===== src/rtl/spi_ram_arb_pkg.sv =====
// Shared types and constants for the spi_ram_arb round-robin RAM port arbiter.
// Optional read-data timeout is enabled by defining SPI_RAM_ARB_TIMEOUT_EN.
package spi_ram_arb_pkg;

  // Largest supported requester count; sets the grant index width.
  localparam int NREQ_MAX = 4;
  localparam int IDX_W    = $clog2(NREQ_MAX);

`ifdef SPI_RAM_ARB_TIMEOUT_EN
  // Width of the read-data timeout counter (TO_CYC must fit).
  localparam int TO_W = 16;
`endif

  typedef logic [IDX_W-1:0] idx_t;

  typedef enum logic [1:0] {
    ST_IDLE  = 2'd0,
    ST_CMD   = 2'd1,
    ST_RDATA = 2'd2
  } state_t;

  // Next requester index after cur, wrapping at n.
  function automatic idx_t next_idx(idx_t cur, int n);
    return (int'(cur) + 1 >= n) ? '0 : idx_t'(cur + idx_t'(1));
  endfunction

endpackage


===== src/rtl/spi_ram_arb_if.sv =====
// Bus bundle for spi_ram_arb: NREQ requester ports plus the shared RAM port.
// slave = arbiter view, master = requesters + RAM controller view.
interface spi_ram_arb_if #(
  parameter int NREQ = 2,
  parameter int AW   = 20
);

  // Requester side
  logic [NREQ-1:0]          req_rd;
  logic [NREQ-1:0]          req_wr;
  logic [NREQ-1:0][3:0]     req_rlen4;
  logic [NREQ-1:0][3:0]     req_wlen4;
  logic [NREQ-1:0][AW-1:0]  req_addr;
  logic [NREQ-1:0][31:0]    req_wdata;
  logic [NREQ-1:0]          req_bus_ready;
  logic [NREQ-1:0]          req_rdata_ready;
  logic [31:0]              req_rdata;

  // RAM controller side
  logic                     ram_rd;
  logic                     ram_wr;
  logic [3:0]               ram_rlen4;
  logic [3:0]               ram_wlen4;
  logic [AW-1:0]            ram_addr;
  logic [31:0]              ram_wdata;
  logic [31:0]              ram_rdata;
  logic                     ram_bus_ready;
  logic                     ram_rdata_ready;

  modport slave (
    input  req_rd, req_wr, req_rlen4, req_wlen4, req_addr, req_wdata,
    output req_bus_ready, req_rdata_ready, req_rdata,
    output ram_rd, ram_wr, ram_rlen4, ram_wlen4, ram_addr, ram_wdata,
    input  ram_rdata, ram_bus_ready, ram_rdata_ready
  );

  modport master (
    output req_rd, req_wr, req_rlen4, req_wlen4, req_addr, req_wdata,
    input  req_bus_ready, req_rdata_ready, req_rdata,
    input  ram_rd, ram_wr, ram_rlen4, ram_wlen4, ram_addr, ram_wdata,
    output ram_rdata, ram_bus_ready, ram_rdata_ready
  );

endinterface


===== src/rtl/spi_ram_arb_rr_pick.sv =====
// Combinational round-robin finder: first set bit of req at or after ptr,
// wrapping from NREQ-1 back to 0.
module spi_ram_arb_rr_pick
  import spi_ram_arb_pkg::*;
#(
  parameter int NREQ = 2
) (
  input  logic [NREQ-1:0] req,
  input  idx_t            ptr,
  output idx_t            idx,
  output logic            any
);

  // Search [ptr..NREQ-1] first, then wrap to [0..ptr-1].
  always_comb begin
    // NOTE: every combinational output gets a default before any branch so no
    // path leaves it unassigned, which would otherwise infer a latch.
    idx = '0;
    any = 1'b0;
    for (int i = 0; i < NREQ; i++) begin
      if (!any && req[i] && (idx_t'(i) >= ptr)) begin
        idx = idx_t'(i);
        any = 1'b1;
      end
    end
    for (int i = 0; i < NREQ; i++) begin
      if (!any && req[i] && (idx_t'(i) < ptr)) begin
        idx = idx_t'(i);
        any = 1'b1;
      end
    end
  end

endmodule


===== src/rtl/spi_ram_arb.sv =====
// spi_ram_arb: round-robin arbiter sharing one 32-bit RAM port among NREQ
// masters. The grant is held for a whole transaction (write until
// ram_bus_ready, read until ram_rdata_ready). No data buffering.
// Optional macro SPI_RAM_ARB_TIMEOUT_EN adds a read-data timeout (TO_CYC).
module spi_ram_arb
  import spi_ram_arb_pkg::*;
#(
  parameter int NREQ = 2,
  parameter int AW   = 20
`ifdef SPI_RAM_ARB_TIMEOUT_EN
  ,
  parameter int TO_CYC = 255
`endif
) (
  input  logic          clk,
  input  logic          rstn,
  spi_ram_arb_if.slave  bus,
  output idx_t          gnt_id,
  output logic          busy,
  output logic          err_timeout
);

  state_t          state_q, state_d;
  idx_t            gnt_q, gnt_d;
  idx_t            rr_ptr_q;
  idx_t            pick_idx;
  logic            pick_any;
  logic [NREQ-1:0] req_act;

  // Fields of the currently granted requester
  logic            sel_rd, sel_wr;
  logic [3:0]      sel_rlen4, sel_wlen4;
  logic [AW-1:0]   sel_addr;
  logic [31:0]     sel_wdata;

  // Strobes for the granted requester before one-hot routing
  logic            bus_ready_g;
  logic            rdata_ready_g;
  logic            to_hit;

  assign req_act = bus.req_rd | bus.req_wr;

  spi_ram_arb_rr_pick #(.NREQ(NREQ)) u_rr_pick (
    .req (req_act),
    .ptr (rr_ptr_q),
    .idx (pick_idx),
    .any (pick_any)
  );

`ifdef SPI_RAM_ARB_TIMEOUT_EN
  logic [TO_W-1:0] to_cnt_q;

  // Timeout counter: held at 0 outside RDATA, counts each RDATA cycle.
  always_ff @(posedge clk or negedge rstn) begin
    if (!rstn) begin
      to_cnt_q <= '0;
    end else if (state_q != ST_RDATA) begin
      to_cnt_q <= '0;
    end else begin
      to_cnt_q <= to_cnt_q + TO_W'(1);
    end
  end

  // TO_CYC-th RDATA cycle without data: give up on this read.
  assign to_hit = (state_q == ST_RDATA) && !bus.ram_rdata_ready &&
                  (to_cnt_q == TO_W'(TO_CYC - 1));
  assign bus.req_rdata = to_hit ? '0 : bus.ram_rdata;
`else
  assign to_hit        = 1'b0;
  assign bus.req_rdata = bus.ram_rdata;
`endif

  assign err_timeout = to_hit;
  assign gnt_id      = gnt_q;
  assign busy        = (state_q != ST_IDLE);

  // Mux the granted requester's command fields.
  always_comb begin
    sel_rd    = 1'b0;
    sel_wr    = 1'b0;
    sel_rlen4 = '0;
    sel_wlen4 = '0;
    sel_addr  = '0;
    sel_wdata = '0;
    for (int i = 0; i < NREQ; i++) begin
      if (gnt_q == idx_t'(i)) begin
        sel_rd    = bus.req_rd[i];
        sel_wr    = bus.req_wr[i];
        sel_rlen4 = bus.req_rlen4[i];
        sel_wlen4 = bus.req_wlen4[i];
        sel_addr  = bus.req_addr[i];
        sel_wdata = bus.req_wdata[i];
      end
    end
  end

  // FSM next state, grant capture and RAM command outputs.
  always_comb begin
    state_d       = state_q;
    gnt_d         = gnt_q;
    bus_ready_g   = 1'b0;
    rdata_ready_g = 1'b0;
    bus.ram_rd    = 1'b0;
    bus.ram_wr    = 1'b0;
    bus.ram_rlen4 = '0;
    bus.ram_wlen4 = '0;
    bus.ram_addr  = '0;
    bus.ram_wdata = '0;
    unique case (state_q)
      ST_IDLE: begin
        if (pick_any) begin
          gnt_d   = pick_idx;
          state_d = ST_CMD;
        end
      end
      ST_CMD: begin
        // Write wins if a requester raises both commands.
        bus.ram_wr    = sel_wr;
        bus.ram_rd    = sel_rd & ~sel_wr;
        bus.ram_rlen4 = sel_rlen4;
        bus.ram_wlen4 = sel_wlen4;
        bus.ram_addr  = sel_addr;
        bus.ram_wdata = sel_wdata;
        bus_ready_g   = bus.ram_bus_ready;
        if (bus.ram_bus_ready && sel_wr) begin
          state_d = ST_IDLE;
        end else if (bus.ram_bus_ready && sel_rd) begin
          state_d = ST_RDATA;
        end else if (!(sel_rd || sel_wr)) begin
          state_d = ST_IDLE;
        end
      end
      ST_RDATA: begin
        rdata_ready_g = bus.ram_rdata_ready | to_hit;
        if (rdata_ready_g) begin
          state_d = ST_IDLE;
        end
      end
      default: begin
        state_d = ST_IDLE;
      end
    endcase
  end

  // Route handshake strobes to the granted requester only.
  always_comb begin
    for (int i = 0; i < NREQ; i++) begin
      bus.req_bus_ready[i]   = bus_ready_g   && (gnt_q == idx_t'(i));
      bus.req_rdata_ready[i] = rdata_ready_g && (gnt_q == idx_t'(i));
    end
  end

  // State, grant and round-robin pointer registers.
  always_ff @(posedge clk or negedge rstn) begin
    if (!rstn) begin
      state_q  <= ST_IDLE;
      gnt_q    <= '0;
      rr_ptr_q <= '0;
    end else begin
      // NOTE: non-blocking assignments so every register samples the values
      // from before this edge, independent of statement order.
      state_q <= state_d;
      gnt_q   <= gnt_d;
      // Every return to IDLE (abandon included) moves priority past the winner.
      if ((state_q != ST_IDLE) && (state_d == ST_IDLE)) begin
        rr_ptr_q <= next_idx(gnt_q, NREQ);
      end
    end
  end

endmodule


===== src/flat_wrapper.sv =====
// flat-port wrapper written by rule: the top's interface ports become plain ports
module spi_ram_arb_flat import spi_ram_arb_pkg::*;
#(
  parameter int NREQ = 2,
  parameter int AW   = 20

)
  (clk, rstn, gnt_id, busy, err_timeout, bus_req_rd, bus_req_wr, bus_req_rlen4, bus_req_wlen4, bus_req_addr, bus_req_wdata, bus_req_bus_ready, bus_req_rdata_ready, bus_req_rdata, bus_ram_rd, bus_ram_wr, bus_ram_rlen4, bus_ram_wlen4, bus_ram_addr, bus_ram_wdata, bus_ram_rdata, bus_ram_bus_ready, bus_ram_rdata_ready);
  spi_ram_arb_if #(.NREQ(NREQ), .AW(AW)) bus_i ();
  input  logic clk;
  input  logic rstn;
  output idx_t gnt_id;
  output logic busy;
  output logic err_timeout;
  input wire logic [$bits(bus_i.req_rd)-1:0] bus_req_rd;
  input wire logic [$bits(bus_i.req_wr)-1:0] bus_req_wr;
  input wire logic [$bits(bus_i.req_rlen4)-1:0] bus_req_rlen4;
  input wire logic [$bits(bus_i.req_wlen4)-1:0] bus_req_wlen4;
  input wire logic [$bits(bus_i.req_addr)-1:0] bus_req_addr;
  input wire logic [$bits(bus_i.req_wdata)-1:0] bus_req_wdata;
  output wire logic [$bits(bus_i.req_bus_ready)-1:0] bus_req_bus_ready;
  output wire logic [$bits(bus_i.req_rdata_ready)-1:0] bus_req_rdata_ready;
  output wire logic [$bits(bus_i.req_rdata)-1:0] bus_req_rdata;
  output wire logic [$bits(bus_i.ram_rd)-1:0] bus_ram_rd;
  output wire logic [$bits(bus_i.ram_wr)-1:0] bus_ram_wr;
  output wire logic [$bits(bus_i.ram_rlen4)-1:0] bus_ram_rlen4;
  output wire logic [$bits(bus_i.ram_wlen4)-1:0] bus_ram_wlen4;
  output wire logic [$bits(bus_i.ram_addr)-1:0] bus_ram_addr;
  output wire logic [$bits(bus_i.ram_wdata)-1:0] bus_ram_wdata;
  input wire logic [$bits(bus_i.ram_rdata)-1:0] bus_ram_rdata;
  input wire logic [$bits(bus_i.ram_bus_ready)-1:0] bus_ram_bus_ready;
  input wire logic [$bits(bus_i.ram_rdata_ready)-1:0] bus_ram_rdata_ready;
  assign bus_i.req_rd = bus_req_rd;
  assign bus_i.req_wr = bus_req_wr;
  assign bus_i.req_rlen4 = bus_req_rlen4;
  assign bus_i.req_wlen4 = bus_req_wlen4;
  assign bus_i.req_addr = bus_req_addr;
  assign bus_i.req_wdata = bus_req_wdata;
  assign bus_req_bus_ready = bus_i.req_bus_ready;
  assign bus_req_rdata_ready = bus_i.req_rdata_ready;
  assign bus_req_rdata = bus_i.req_rdata;
  assign bus_ram_rd = bus_i.ram_rd;
  assign bus_ram_wr = bus_i.ram_wr;
  assign bus_ram_rlen4 = bus_i.ram_rlen4;
  assign bus_ram_wlen4 = bus_i.ram_wlen4;
  assign bus_ram_addr = bus_i.ram_addr;
  assign bus_ram_wdata = bus_i.ram_wdata;
  assign bus_i.ram_rdata = bus_ram_rdata;
  assign bus_i.ram_bus_ready = bus_ram_bus_ready;
  assign bus_i.ram_rdata_ready = bus_ram_rdata_ready;
  spi_ram_arb #(.NREQ(NREQ), .AW(AW)) u_core (.clk(clk), .rstn(rstn), .bus(bus_i), .gnt_id(gnt_id), .busy(busy), .err_timeout(err_timeout));
endmodule

===== config.mk =====
export PLATFORM = asap7
export DESIGN_NAME = spi_ram_arb_flat
export DESIGN_NICKNAME = d
export VERILOG_FILES = /design/src/rtl/spi_ram_arb_pkg.sv /design/src/rtl/spi_ram_arb_if.sv /design/src/rtl/spi_ram_arb_rr_pick.sv /design/src/rtl/spi_ram_arb.sv /design/src/flat_wrapper.sv
export SDC_FILE = /design/constraint.sdc
export NUM_CORES = 1
export LEC_CHECK = 0
export ABC_AREA = 1
export BUFFER_PORTS_ARGS = -buffer_cell BUFx3_ASAP7_75t_R
export CAP_MARGIN = 25
export CORE_ASPECT_RATIO = 0.8
export CORE_MARGIN = 1
export CORE_UTILIZATION = 35
export CORNER = BC
export DETAILED_ROUTE_END_ITERATION = 7
export PLACE_DENSITY = 0.94
export SLEW_MARGIN = 15
export SYNTH_ARGS = -nofsm -noshare
export SYNTH_HDL_FRONTEND = slang
export SYNTH_SLANG_ARGS = --single-unit

===== constraint.sdc =====
# times in ps, capacitances in fF
create_clock -name clk -period 390 [get_ports clk]
set_clock_uncertainty 20 [all_clocks]
set_input_delay 78 -clock clk [delete_from_list [all_inputs] [get_ports clk]]
set_output_delay 78 -clock clk [all_outputs]
set_load 2 [all_outputs]

; ---- Word level (Yosys, flattened, before mapping)
; Cells that the tools add are included.
[word_totals]
out_inout_bits = 102
inputBits = 160
ramBits = 0
memories = 0
rom_bits = 0
latchBits = 0
ff_bits = 6
[op_classes]
n_bitwise = 3
div = 0
mux = 34
n_reduce_logical = 23
addsub = 2
n_eq_ne = 3
n_lt_le_gt_ge = 5
n_shift = 0
multipliers = 0
[ops]
columns = operator, count
row1 = 32-bit two-way mux, 3
row2 = 20-bit two-way mux, 3
row3 = "32-bit by 3-bit greater-or-equal comparator with 1-bit output, second input constant", 1
row4 = 4-bit two-way mux, 6
row5 = 2-bit two-way mux, 8
row6 = 1-bit logical AND, 14
row7 = 1-bit two-way mux, 13
row8 = 2-bit zero test, 3
row9 = 2-bit one-hot mux with 3 select lines, 1
row10 = "2-bit by 1-bit equality test with 1-bit output, second input constant", 2
row11 = "1-bit by 2-bit greater-or-equal comparator with 1-bit output, first input constant", 2
row12 = "1-bit by 2-bit < comparator with 1-bit output, first input constant", 2
row13 = "2-bit by 1-bit adder with 3-bit output, second input constant", 1
row14 = 1-bit zero test, 3
row15 = "2-bit by 1-bit adder with 2-bit output, second input constant", 1
row16 = "2-bit equality test, second input constant", 1
row17 = 2-bit OR, 1
row18 = 2-bit AND reduction, 1
row19 = 2-bit nonzero test, 1
row20 = 1-bit AND, 1
row21 = 1-bit logical OR, 1
row22 = 1-bit inverter, 1

; ---- Depth between registers and ports, before layout
; Gate-level depths: netlist (run 1).
[depth]
word_depth = 19
mapped_depth = 8
ltp_nobuf = 8

; ---- Cells and area by module
; A second synthesis (run 1) with hierarchy kept.
[hier_totals]
cells_unflattened = 236
area_unflattened_um2 = 24.684
[modules_own_cells]
columns = module, seq_area_each_um2, n_inst, area_each_um2, cells_each
row1 = spi_ram_arb, 1.895, 1, 24.174, 229
row2 = spi_ram_arb_rr_pick, 0.000, 1, 0.510, 7

; ---- Worst setup path after synthesis (run 1)
; No wires, ideal clock.
[synth_timing]
path_kind = register to output
startpoint = register u_core.gnt_q[0], in the netlist u_core.gnt_id[0]
endpoint = output bus_ram_wdata[22]
t_arrival_ps = 140.3
t_required_ps = 292.0
path_stages_with_launch = 5
path_slack_ps = 151.7
path_cell_list = DFFASRHQNx1 -> INVx4 -> BUFx2 -> BUFx2 -> OA21x2
[synth_between]
elab_chain_len = 4
elab_cells_between_ends = 5
[synth_lines]
columns = item, line
row1 = start: declaration, spi_ram_arb.sv:24  ; idx_t gnt_q, gnt_d;
row2 = start signal: assignment, spi_ram_arb.sv:163  ; gnt_q <= gnt_d;
row3 = 2-bit zero test, spi_ram_arb.sv:86  ; if (gnt_q == idx_t'(i)) begin
row4 = 32-bit two-way mux, spi_ram_arb.sv:86
row5 = 32-bit two-way mux (*), spi_ram_arb.sv:86
row6 = 32-bit two-way mux (*), spi_ram_arb.sv:109  ; unique case (state_q)
row7 = end: declaration, flat_wrapper.sv:29  ; output wire logic [$bits(bus_i.ram_wdata)-1:0] bus_ram_wdata;
; Mark *: on every way between the ends. The rest lies on a longest branch, timed or not.

; ---- Final worst setup path (run 1)
[layout_timing]
startpoint = register u_core.state_q[1]
endpoint = output bus_ram_wdata[26]
[layout_between]
elab_chain_len = 2
[layout_lines]
columns = item, line
row1 = start: declaration, spi_ram_arb.sv:23  ; state_t state_q, state_d;
row2 = start signal: assignment, spi_ram_arb.sv:162  ; state_q <= state_d;
row3 = 2-bit by 1-bit equality test with 1-bit output, spi_ram_arb.sv:109
row4 = 32-bit two-way mux, spi_ram_arb.sv:109
; No other way between the ends.

==> results of run 1 <==
## metal layers
metal | vias up | GRT usage, % | share of wire [%]
M1 | 1053 | - | -
M2 | 1302 | 20.0 | 33
M3 | 278 | 17.0 | 40
M4 | 157 | 4.61 | 14
M5 | 26 | 6.37 | 12
M6 | 4 | 1.95 | 1.8
M7 | - | 0 | 0
## logic make-up after synthesis
family                 Yosys count
and+or+nand+nor                 28
AOI/OAI and AO/OA              129
buffers and inverters           67
other                            2
DFF                              4
## state kept, by name, summed over array words and instances, names as in the netlist
register	count
u_core.rr_ptr_q	1
u_core.gnt_id	1
u_core.state_q	2
## metrics by stage
step | hold WS, ps | cells | setup WS (ps) | util (%)
6_report | 25.3 | 432 | 67.3 | 60.3
5_1_grt | 24.0 | 432 | 64.8 | 60.3
4_1_cts | 24.8 | 432 | 77.8 | 60.3
3_5_place_dp | 32.4 | 429 | 106 | 60.0
3_3_place_gp | 30.1 | 429 | 109 | 60.0
2_1_floorplan | 28.5 | 234 | 152 | -
## how the worst min path moves through the flow
stage / slack, ps / endpoint
floorplan: 29 / u_core.rr_ptr_q[0]
global placement: 30 / u_core.rr_ptr_q[0]
detailed placement: 32 / u_core.rr_ptr_q[0]
CTS: 25 / u_core.rr_ptr_q[0]
global route: 24 / u_core.state_q[1]
finish: 25 / u_core.state_q[1]
## worst max-delay path, stage by stage, from the launching register on
cell         delay, ps
DFFASRHQNx1         48
INVx2               14
NOR2x2              33
BUFx6f              35
OA21x2              19
OA21x2              16
BUFx3               14
## synth_stat cells (2+ instances only)
cell | number | share of area [%]
OA21x2 | 120 | 54
BUFx2 | 53 | 17
INVx1 | 10 | 1.9
NOR2x1 | 7 | 2.7
NAND2x1 | 6 | 2.3
NAND2x2 | 5 | 3.2
DFFASRHQNx1 | 4 | 6.7
OAI21x1 | 4 | 2.1
AND3x1 | 3 | 1.2
AOI21x1 | 3 | 1.6
AND2x2 | 2 | 0.78
AND4x1 | 2 | 0.91
INVx2 | 2 | 0.52
NOR2x2 | 2 | 1.3
## area by class of cell
| class | instances | area [µm²] | area share (%) |
|---|---|---|---|
| multi-input cells | 157 | 16.2 | 43.0 |
| repair buffers | 197 | 17.4 | 46.0 |
| well taps | 52 | 1.52 | 4.02 |
| tie cells | 6 | 0.262 | 0.695 |
| inverters | 13 | 0.642 | 1.70 |
| flip-flops and latches | 4 | 1.52 | 4.02 |
| clock buffers | 3 | 0.219 | 0.579 |
## report_power, final
part	switching, mW	leakage, nW	internal [mW]	total [mW]
Sequential	0.00989	0.455	0.0251	0.0350
Clock	0.00640	0.130	0.0101	0.0165
Combinational	0.364	24.1	0.501	0.865
==> results.py, run 1 <==
metrics = {
    "power_and_ir_drop": {
        "powerDensity_nw_per_um2": 24300,
        "p_leak_nw": 24.7,
        "vdd_drop_max_mv": 4.55,
        "fin_total_pwr_mw": 0.917,
    },
    "yosys": {
        "synthCells": 230,
        "synth-compound-area-share_pct": 59.0,
        "ys_ff_latch": 4,
        "synthSimpleGateAreaFrac_pct": 13.2,
        "synthAdderAreaFrac_pct": 0,
        "async_reset_ff_share_pct": 100,
        "synth_comb_area_leader": "compound AO/OA/AOI/OAI gates",
        "postSynthAreaPerCell_um2": 0.0978,
        "synth_area_um2": 22.5,
        "synthXorXnorAreaFrac_pct": 0,
        "ys_types": 21,
        "synthFlopType": "DFFASRHQNx1",
        "yosysWarnings": 1,
        "seq_area_frac_synth_pct": 6.74,
    },
    "cts": {
        "cts_buffer_depth": 2,
        "cts_buffers": 3,
        "ctsHoldBuffers": 0,
        "cts.clk_slew.worst_paths_ps": 7,
        "insertion_delay_ps": 25,
        "root_buffer": "BUFx2",
        "cts_tree": "done",
        "htreeDepth": 1,
        "cts_resized": 0,
        "cts_setup_buffers": 0,
        "clock-sinks": 4,
    },
    "critical_path": {
        "critPathArrivalTime_ps": 225,
        "crit_type": "reg2out",
        "crit_fanout": 33,
        "crit_path_start_kind": "flip-flop",
        "r2r_cells": 8,
        "r2r_setup_slack_ps": 170,
        "r2r_start": "u_core.gnt_id[0]",
        "critPathCaptureType": "primary output",
        "critPathLaunch": "u_core.state_q[1]",
        "worst_ep_required_time_ps": 292,
        "endpoint": "bus_ram_wdata[26]",
        "reg2reg_to": "u_core.rr_ptr_q[0]",
    },
    "final_layout": {
        "diodes": 0,
        "n_fill_cell": 364,
        "syn_to_final_growth_pct": 67.8,
        "drive_above_1_share_pct": 87.4,
        "final_common_cell": "BUFx3",
        "layout_common_cells": "195 x BUFx3, 120 x OA21x2, 10 x INVx1",
        "fin_area_um2": 37.7,
        "final_nets": 542,
    },
    "global_routing": {
        "grt_pass1_vias": 2674,
        "grt_max_degree": 68,
        "grt-ovfl-total": 0,
        "grt_use_total_pct": 9.94,
        "grt_first_pass_wirelength_um": 1300,
    },
    "sta": {
        "finalHoldViolations": 0,
        "clock.fmax_mhz": 3100,
        "setup_viol": 0,
        "maxSlewHeadroom_pct": 54.2,
        "period_share_pct": 82.7,
        "slew_viol_final": 0,
        "worst_pin_slew_ps": 147,
        "rsz0062_at_grt": "false",
        "setup_tns_ps": 0,
        "period_needed_ps": 323,
    },
    "routing": {
        "vias": 2820,
        "wire_per_inst_um": 2.01,
        "dr.pass1.iters": 2,
        "via_per_inst": 6.53,
        "dr.first_iter.drc_count": 82,
        "drtAntennaViolNets": 0,
        "routed_wl_um": 869,
        "drc": 0,
        "dr_wl_m4_um": 121,
        "m2Wirelength_um": 283,
        "m3_length_um": 346,
    },
    "place": {
        "finalWeightedCongestion": 0.566,
        "dpl.hpwl_um": 730,
        "portBuffers": 195,
        "dpl-instance-area_um2": 37.5,
    },
    "die": {
        "die_w_um": 11.0,
        "die_h_um": 9.17,
        "core_um2": 62.5,
        "dieArea_um2": 101,
        "boundaryPins": 262,
        "start_util_pct": 36.0,
        "rows": 26,
    },
    "outcome": {
        "status": "completed",
    },
    "job": {
        "maxCapViolations": 0,
    },
    "hold_path": {
        "hold_path_class": "in2async",
    },
}
Power figures use the tool's default switching activity.
==> run 2, diff against run 1 <==
Settings changed: CORE_UTILIZATION 35 to 33, PLACE_DENSITY 0.94 to 0.89.
Clock period 390 ps to 330 ps, I/O delays scaled along.
==> run 2 against run 1 <==
Net effect:
- hold slack lost 12 ps
- final cell count grew 0.69%
- count of clock-buffer cells in the layout is the same
- sequential share of layout area is essentially flat
- via count grew 0.39%
- die area grew 4.8%
- clock power grew 16%
- critical path depth is the same
- routed wire length is the same
- flip-flop and latch count is the same
- combinational power grew 19%
- critical path type unchanged
- critical endpoint is now bus_ram_wdata[14]
==> results.py, run 2 (synthesized netlist as in run 1, its figures left out) <==
metrics = {
    "outcome": {
        "status": "completed",
    },
    "routing": {
        "wire_per_inst_um": 2.00,
        "dr.first_iter.drc_count": 114,
        "via_per_inst": 6.51,
        "drtAntennaViolNets": 0,
        "dr.pass1.iters": 2,
        "drc": 0,
        "routed_wl_um": 869,
        "vias": 2831,
    },
    "critical_path": {
        "critPathArrivalTime_ps": 213,
        "crit_fanout": 57,
        "critPathCaptureType": "primary output",
        "max_stage_delay_ps": 49,
        "crit_path_start_kind": "flip-flop",
        "crit_type": "reg2out",
        "crit_top_cell": "OA21x2",
        "crit_chain": "INVx2 > NOR2x2 > BUFx6f > OA21x2 > OA21x2 > BUFx3",
        "cp_top_family": "buffers and inverters",
        "worst_ep_required_time_ps": 244,
        "slowest_stage": "DFFASRHQNx1",
        "path_buf_inv": 3,
    },
    "sta": {
        "setup_tns_ps": 0,
        "period_needed_ps": 299,
        "setup_viol": 0,
        "maxSlewHeadroom_pct": 70.0,
        "worst_pin_slew_ps": 96.2,
        "period_share_pct": 90.5,
        "clock.fmax_mhz": 3350,
        "worst_slack_ps": 31.2,
        "slew_viol_final": 0,
        "rsz0062_at_grt": "false",
        "finalHoldViolations": 0,
    },
    "cts": {
        "cts_tree": "done",
        "root_buffer": "BUFx2",
        "cts_resized": 0,
        "clock-sinks": 4,
        "cts_buffer_depth": 2,
        "htreeDepth": 1,
        "insertion_delay_ps": 25,
        "cts.clk_slew.worst_paths_ps": 7,
        "cts_buffers": 3,
        "cts_setup_buffers": 0,
        "ctsHoldBuffers": 0,
    },
    "global_routing": {
        "globalRoutem2Util_pct": 19.1,
        "m4_usage_pct": 4.02,
        "grt_use_total_pct": 9.18,
        "grt_first_pass_wirelength_um": 1270,
        "grt_max_degree": 68,
        "grt_pass1_vias": 2594,
        "grt-ovfl-total": 0,
        "grt.busiest_layer": "M2",
        "use_m3_pct": 15.9,
    },
    "final_layout": {
        "final_common_cell": "BUFx3",
        "utilization_pct": 56.7,
        "final_nets": 543,
        "diodes": 0,
        "syn_to_final_growth_pct": 68.7,
        "layout_common_cells": "195 x BUFx3, 120 x OA21x2, 10 x INVx1",
        "largest_reg_flops": 2,
        "regMostFlops": "u_core.state_q",
        "drive_above_1_share_pct": 87.4,
    },
    "die": {
        "die_h_um": 9.39,
        "rows": 27,
        "dieArea_um2": 105,
        "core_um2": 66.9,
        "start_util_pct": 33.6,
        "die_w_um": 11.2,
        "boundaryPins": 262,
    },
    "place": {
        "finalWeightedCongestion": 0.548,
        "dpl.hpwl_um": 724,
        "preCtsSetupSlack_ps": 76.4,
        "portBuffers": 195,
    },
    "power_and_ir_drop": {
        "fin_total_pwr_mw": 1.09,
        "vdd_drop_max_mv": 4.97,
        "p_leak_nw": 24.8,
        "powerDensity_nw_per_um2": 28800,
    },
    "hold_path": {
        "hold_path_class": "in2async",
    },
    "job": {
        "maxCapViolations": 0,
    },
}
==> run 2: changes by cell type in the layout (fill, tap and decap cells not counted) <==
cell	delta
BUFx6f	+1
==> run 2: stage by stage <==
stage	hold slack (ps)	instance area (µm²)	cells
floorplan	28.5	22.7	234
CTS	12.8	38.0	435
finish	13.3	38.0	435
detailed placement	32.4	37.7	432
global route	12.2	38.0	435
global placement	30.2	37.7	432
==> run 2: area by class of cell <==
type | instances | area (µm²)
fill | 375 | 29.0
timing repair buffer | 198 | 17.5
multi-input combinational | 157 | 16.2
tap | 54 | 1.57
sequential | 4 | 1.52
inverter | 13 | 0.642
tie | 6 | 0.262
clock buffer | 3 | 0.219
==> run 2: worst reg2reg max path: stages (launching register included) <==
cell and delay (ps):
DFFASRHQNx1 49, INVx2 16, NOR2x2 16, BUFx6f 25
OAI21x1 47, NOR2x2 11, AOI21x1 12, NAND3x1 12
NAND2x2 10
==> run 2: path summary, 6_finish.rpt <==
check	startpoint	to	slack, ps	cells after the start
max	u_core.state_q[1]	bus_ram_wdata[14]	31	6
min	rstn	u_core.state_q[0]	13	1
max reg2reg	u_core.state_q[1]	u_core.rr_ptr_q[0]	99	8
min reg2reg	u_core.rr_ptr_q[0]	u_core.rr_ptr_q[0]	33	3
max in group asynchronous	rstn	u_core.state_q[1]	266	1
min in group clk	u_core.rr_ptr_q[0]	u_core.rr_ptr_q[0]	33	3
==> run 2: routing by layer <==
metal | up-vias | wire (µm)
M7 | - | 0
M6 | 2 | 10
M5 | 26 | 105
M4 | 152 | 126
M3 | 252 | 347
M2 | 1344 | 279
M1 | 1055 | -
==> run 2: report_power, final <==
group | leakage [nW] | total (mW) | internal, mW | switching [mW]
registers | 0.455 | 0.0416 | 0.0297 | 0.0119
logic | 24.2 | 1.03 | 0.599 | 0.431
clock network | 0.130 | 0.0192 | 0.0120 | 0.00726
==> run 3, diff against run 2 <==
Settings changed: CORE_MARGIN 1 to 2.
==> run 3 against run 2 <==
Net effect:
- fmax increased by 4.0%
- critical path type unchanged
- power up 0.79%
- largest cell class unchanged
- via count increased by 1.7%
- final cell count increased by 0.23%
- flip-flop and latch count unchanged
- routed wire length grew 29%
- sequential share of layout area about the same
==> results.py, run 3 (synthesized netlist as in run 1, its figures left out) <==
metrics = {
    "routing": {
        "drtAntennaViolNets": 0,
        "dr.pass1.iters": 2,
        "routed_wl_um": 1120,
        "vias": 2878,
        "dr.first_iter.drc_count": 52,
        "m2Wirelength_um": 352,
        "dr_wl_m4_um": 159,
        "wire_per_inst_um": 2.58,
        "drc": 0,
        "m3_length_um": 399,
        "via_per_inst": 6.60,
    },
    "critical_path": {
        "worst_ep_required_time_ps": 244,
        "path_buf_inv": 2,
        "crit_fanout": 32,
        "max_stage_delay_ps": 69,
        "cp_top_family": "flip-flops",
        "crit_type": "reg2out",
        "cp.depth": 4,
        "r2r_start": "u_core.gnt_id[0]",
        "critPathArrivalTime_ps": 201,
        "critPathCaptureType": "primary output",
        "reg2reg_to": "u_core.rr_ptr_q[0]",
        "r2r_setup_slack_ps": 121,
        "r2r_cells": 7,
        "crit_path_start_kind": "flip-flop",
        "critPathLaunch": "u_core.gnt_id[0]",
        "crit_chain": "BUFx3 > OA21x2 > OA21x2 > BUFx3",
        "slowest_stage": "DFFASRHQNx1",
    },
    "global_routing": {
        "use_m3_pct": 13.5,
        "m4_usage_pct": 4.92,
        "grt_pass1_vias": 2745,
        "globalRoutem2Util_pct": 15.7,
        "grt_use_total_pct": 8.43,
        "grt-ovfl-total": 0,
        "grt_first_pass_wirelength_um": 1590,
        "grt.busiest_layer": "M2",
        "grt_max_degree": 34,
    },
    "job": {
        "maxCapViolations": 0,
    },
    "hold_path": {
        "hold_path_class": "in2async",
    },
    "cts": {
        "cts_tree": "done",
        "clock-sinks": 4,
        "insertion_delay_ps": 25,
        "cts_buffer_depth": 2,
        "cts.clk_slew.worst_paths_ps": 7,
        "cts_setup_buffers": 0,
        "ctsHoldBuffers": 0,
        "htreeDepth": 1,
        "cts_buffers": 3,
        "root_buffer": "BUFx2",
        "cts_resized": 0,
    },
    "final_layout": {
        "drive_above_1_share_pct": 87.5,
        "syn_to_final_growth_pct": 68.8,
        "final_common_cell": "BUFx3",
        "regMostFlops": "u_core.state_q",
        "final_nets": 546,
        "fin_area_um2": 38.0,
        "layout_common_cells": "201 x BUFx3, 120 x OA21x2, 10 x INVx1",
        "largest_reg_flops": 2,
        "diodes": 0,
    },
    "sta": {
        "setup_tns_ps": 0,
        "whs_ps": 12.5,
        "period_needed_ps": 287,
        "period_share_pct": 87.1,
        "clock.fmax_mhz": 3480,
        "setup_viol": 0,
        "rsz0062_at_grt": "false",
        "slew_viol_final": 0,
        "worst_pin_slew_ps": 72.1,
        "finalHoldViolations": 0,
        "worst_slack_ps": 42.6,
        "maxSlewHeadroom_pct": 77.5,
    },
    "place": {
        "dpl-instance-area_um2": 37.8,
        "finalWeightedCongestion": 0.539,
        "dpl.hpwl_um": 988,
        "preCtsSetupSlack_ps": 74.4,
        "portBuffers": 195,
    },
    "power_and_ir_drop": {
        "vdd_drop_max_mv": 6.54,
        "powerDensity_nw_per_um2": 29000,
        "p_leak_nw": 24.8,
    },
    "die": {
        "die_w_um": 13.2,
        "dieArea_um2": 151,
        "boundaryPins": 262,
        "core_um2": 64.1,
        "die_h_um": 11.4,
        "rows": 26,
        "start_util_pct": 35.1,
    },
    "outcome": {
        "status": "completed",
    },
}
run 3: layer usage:
metal  vias up  share of wire [%]
M1        1061                  -
M2        1364                 31
M3         275                 36
M4         140                 14
M5          38                 16
M6           0                2.3
M7           -                  0
run 3: cell type report:
cell class / count / area (µm²)
timing repair buffer: 201 / 17.6
multi-input combinational: 157 / 16.2
fill: 381 / 26.1
tap: 52 / 1.52
inverter: 13 / 0.642
tie: 6 / 0.262
clock buffer: 3 / 0.219
sequential: 4 / 1.52
run 3: where the power goes:
part	internal (mW)	total [mW]	switching, mW	leakage, nW
Combinational	0.597	1.03	0.436	24.2
Clock	0.0120	0.0195	0.00757	0.130
Sequential	0.0297	0.0470	0.0173	0.455
Total	0.639	1.10	0.461	24.8
run 3: through the flow:
step                      utilization, %  instances  power [mW]
after floorplan                        -        234       0.772
after global placement              58.9        433        1.08
after detailed placement            58.9        433        1.09
after CTS                           59.3        436        1.11
after global routing                59.3        436        1.15
final                               59.3        436        1.10
run 3: worst register-to-register path: stages, from the launching register on:
cell and delay (ps):
DFFASRHQNx1 69, BUFx3 41, NAND2x2 11, AOI21x1 10
NAND2x1 9, OAI21x1 13, OAI21x1 12, NAND2x2 10
run 3: worst max path at each step:
| stage | end | slack, ps |
|---|---|---|
| after floorplan | bus_ram_wdata[22] | 104 |
| after global placement | bus_ram_addr[11] | 78 |
| after detailed placement | bus_ram_addr[14] | 74 |
| after CTS | bus_ram_addr[14] | 47 |
| after global routing | bus_ram_wdata[0] | 36 |
| final | bus_ram_wdata[4] | 43 |
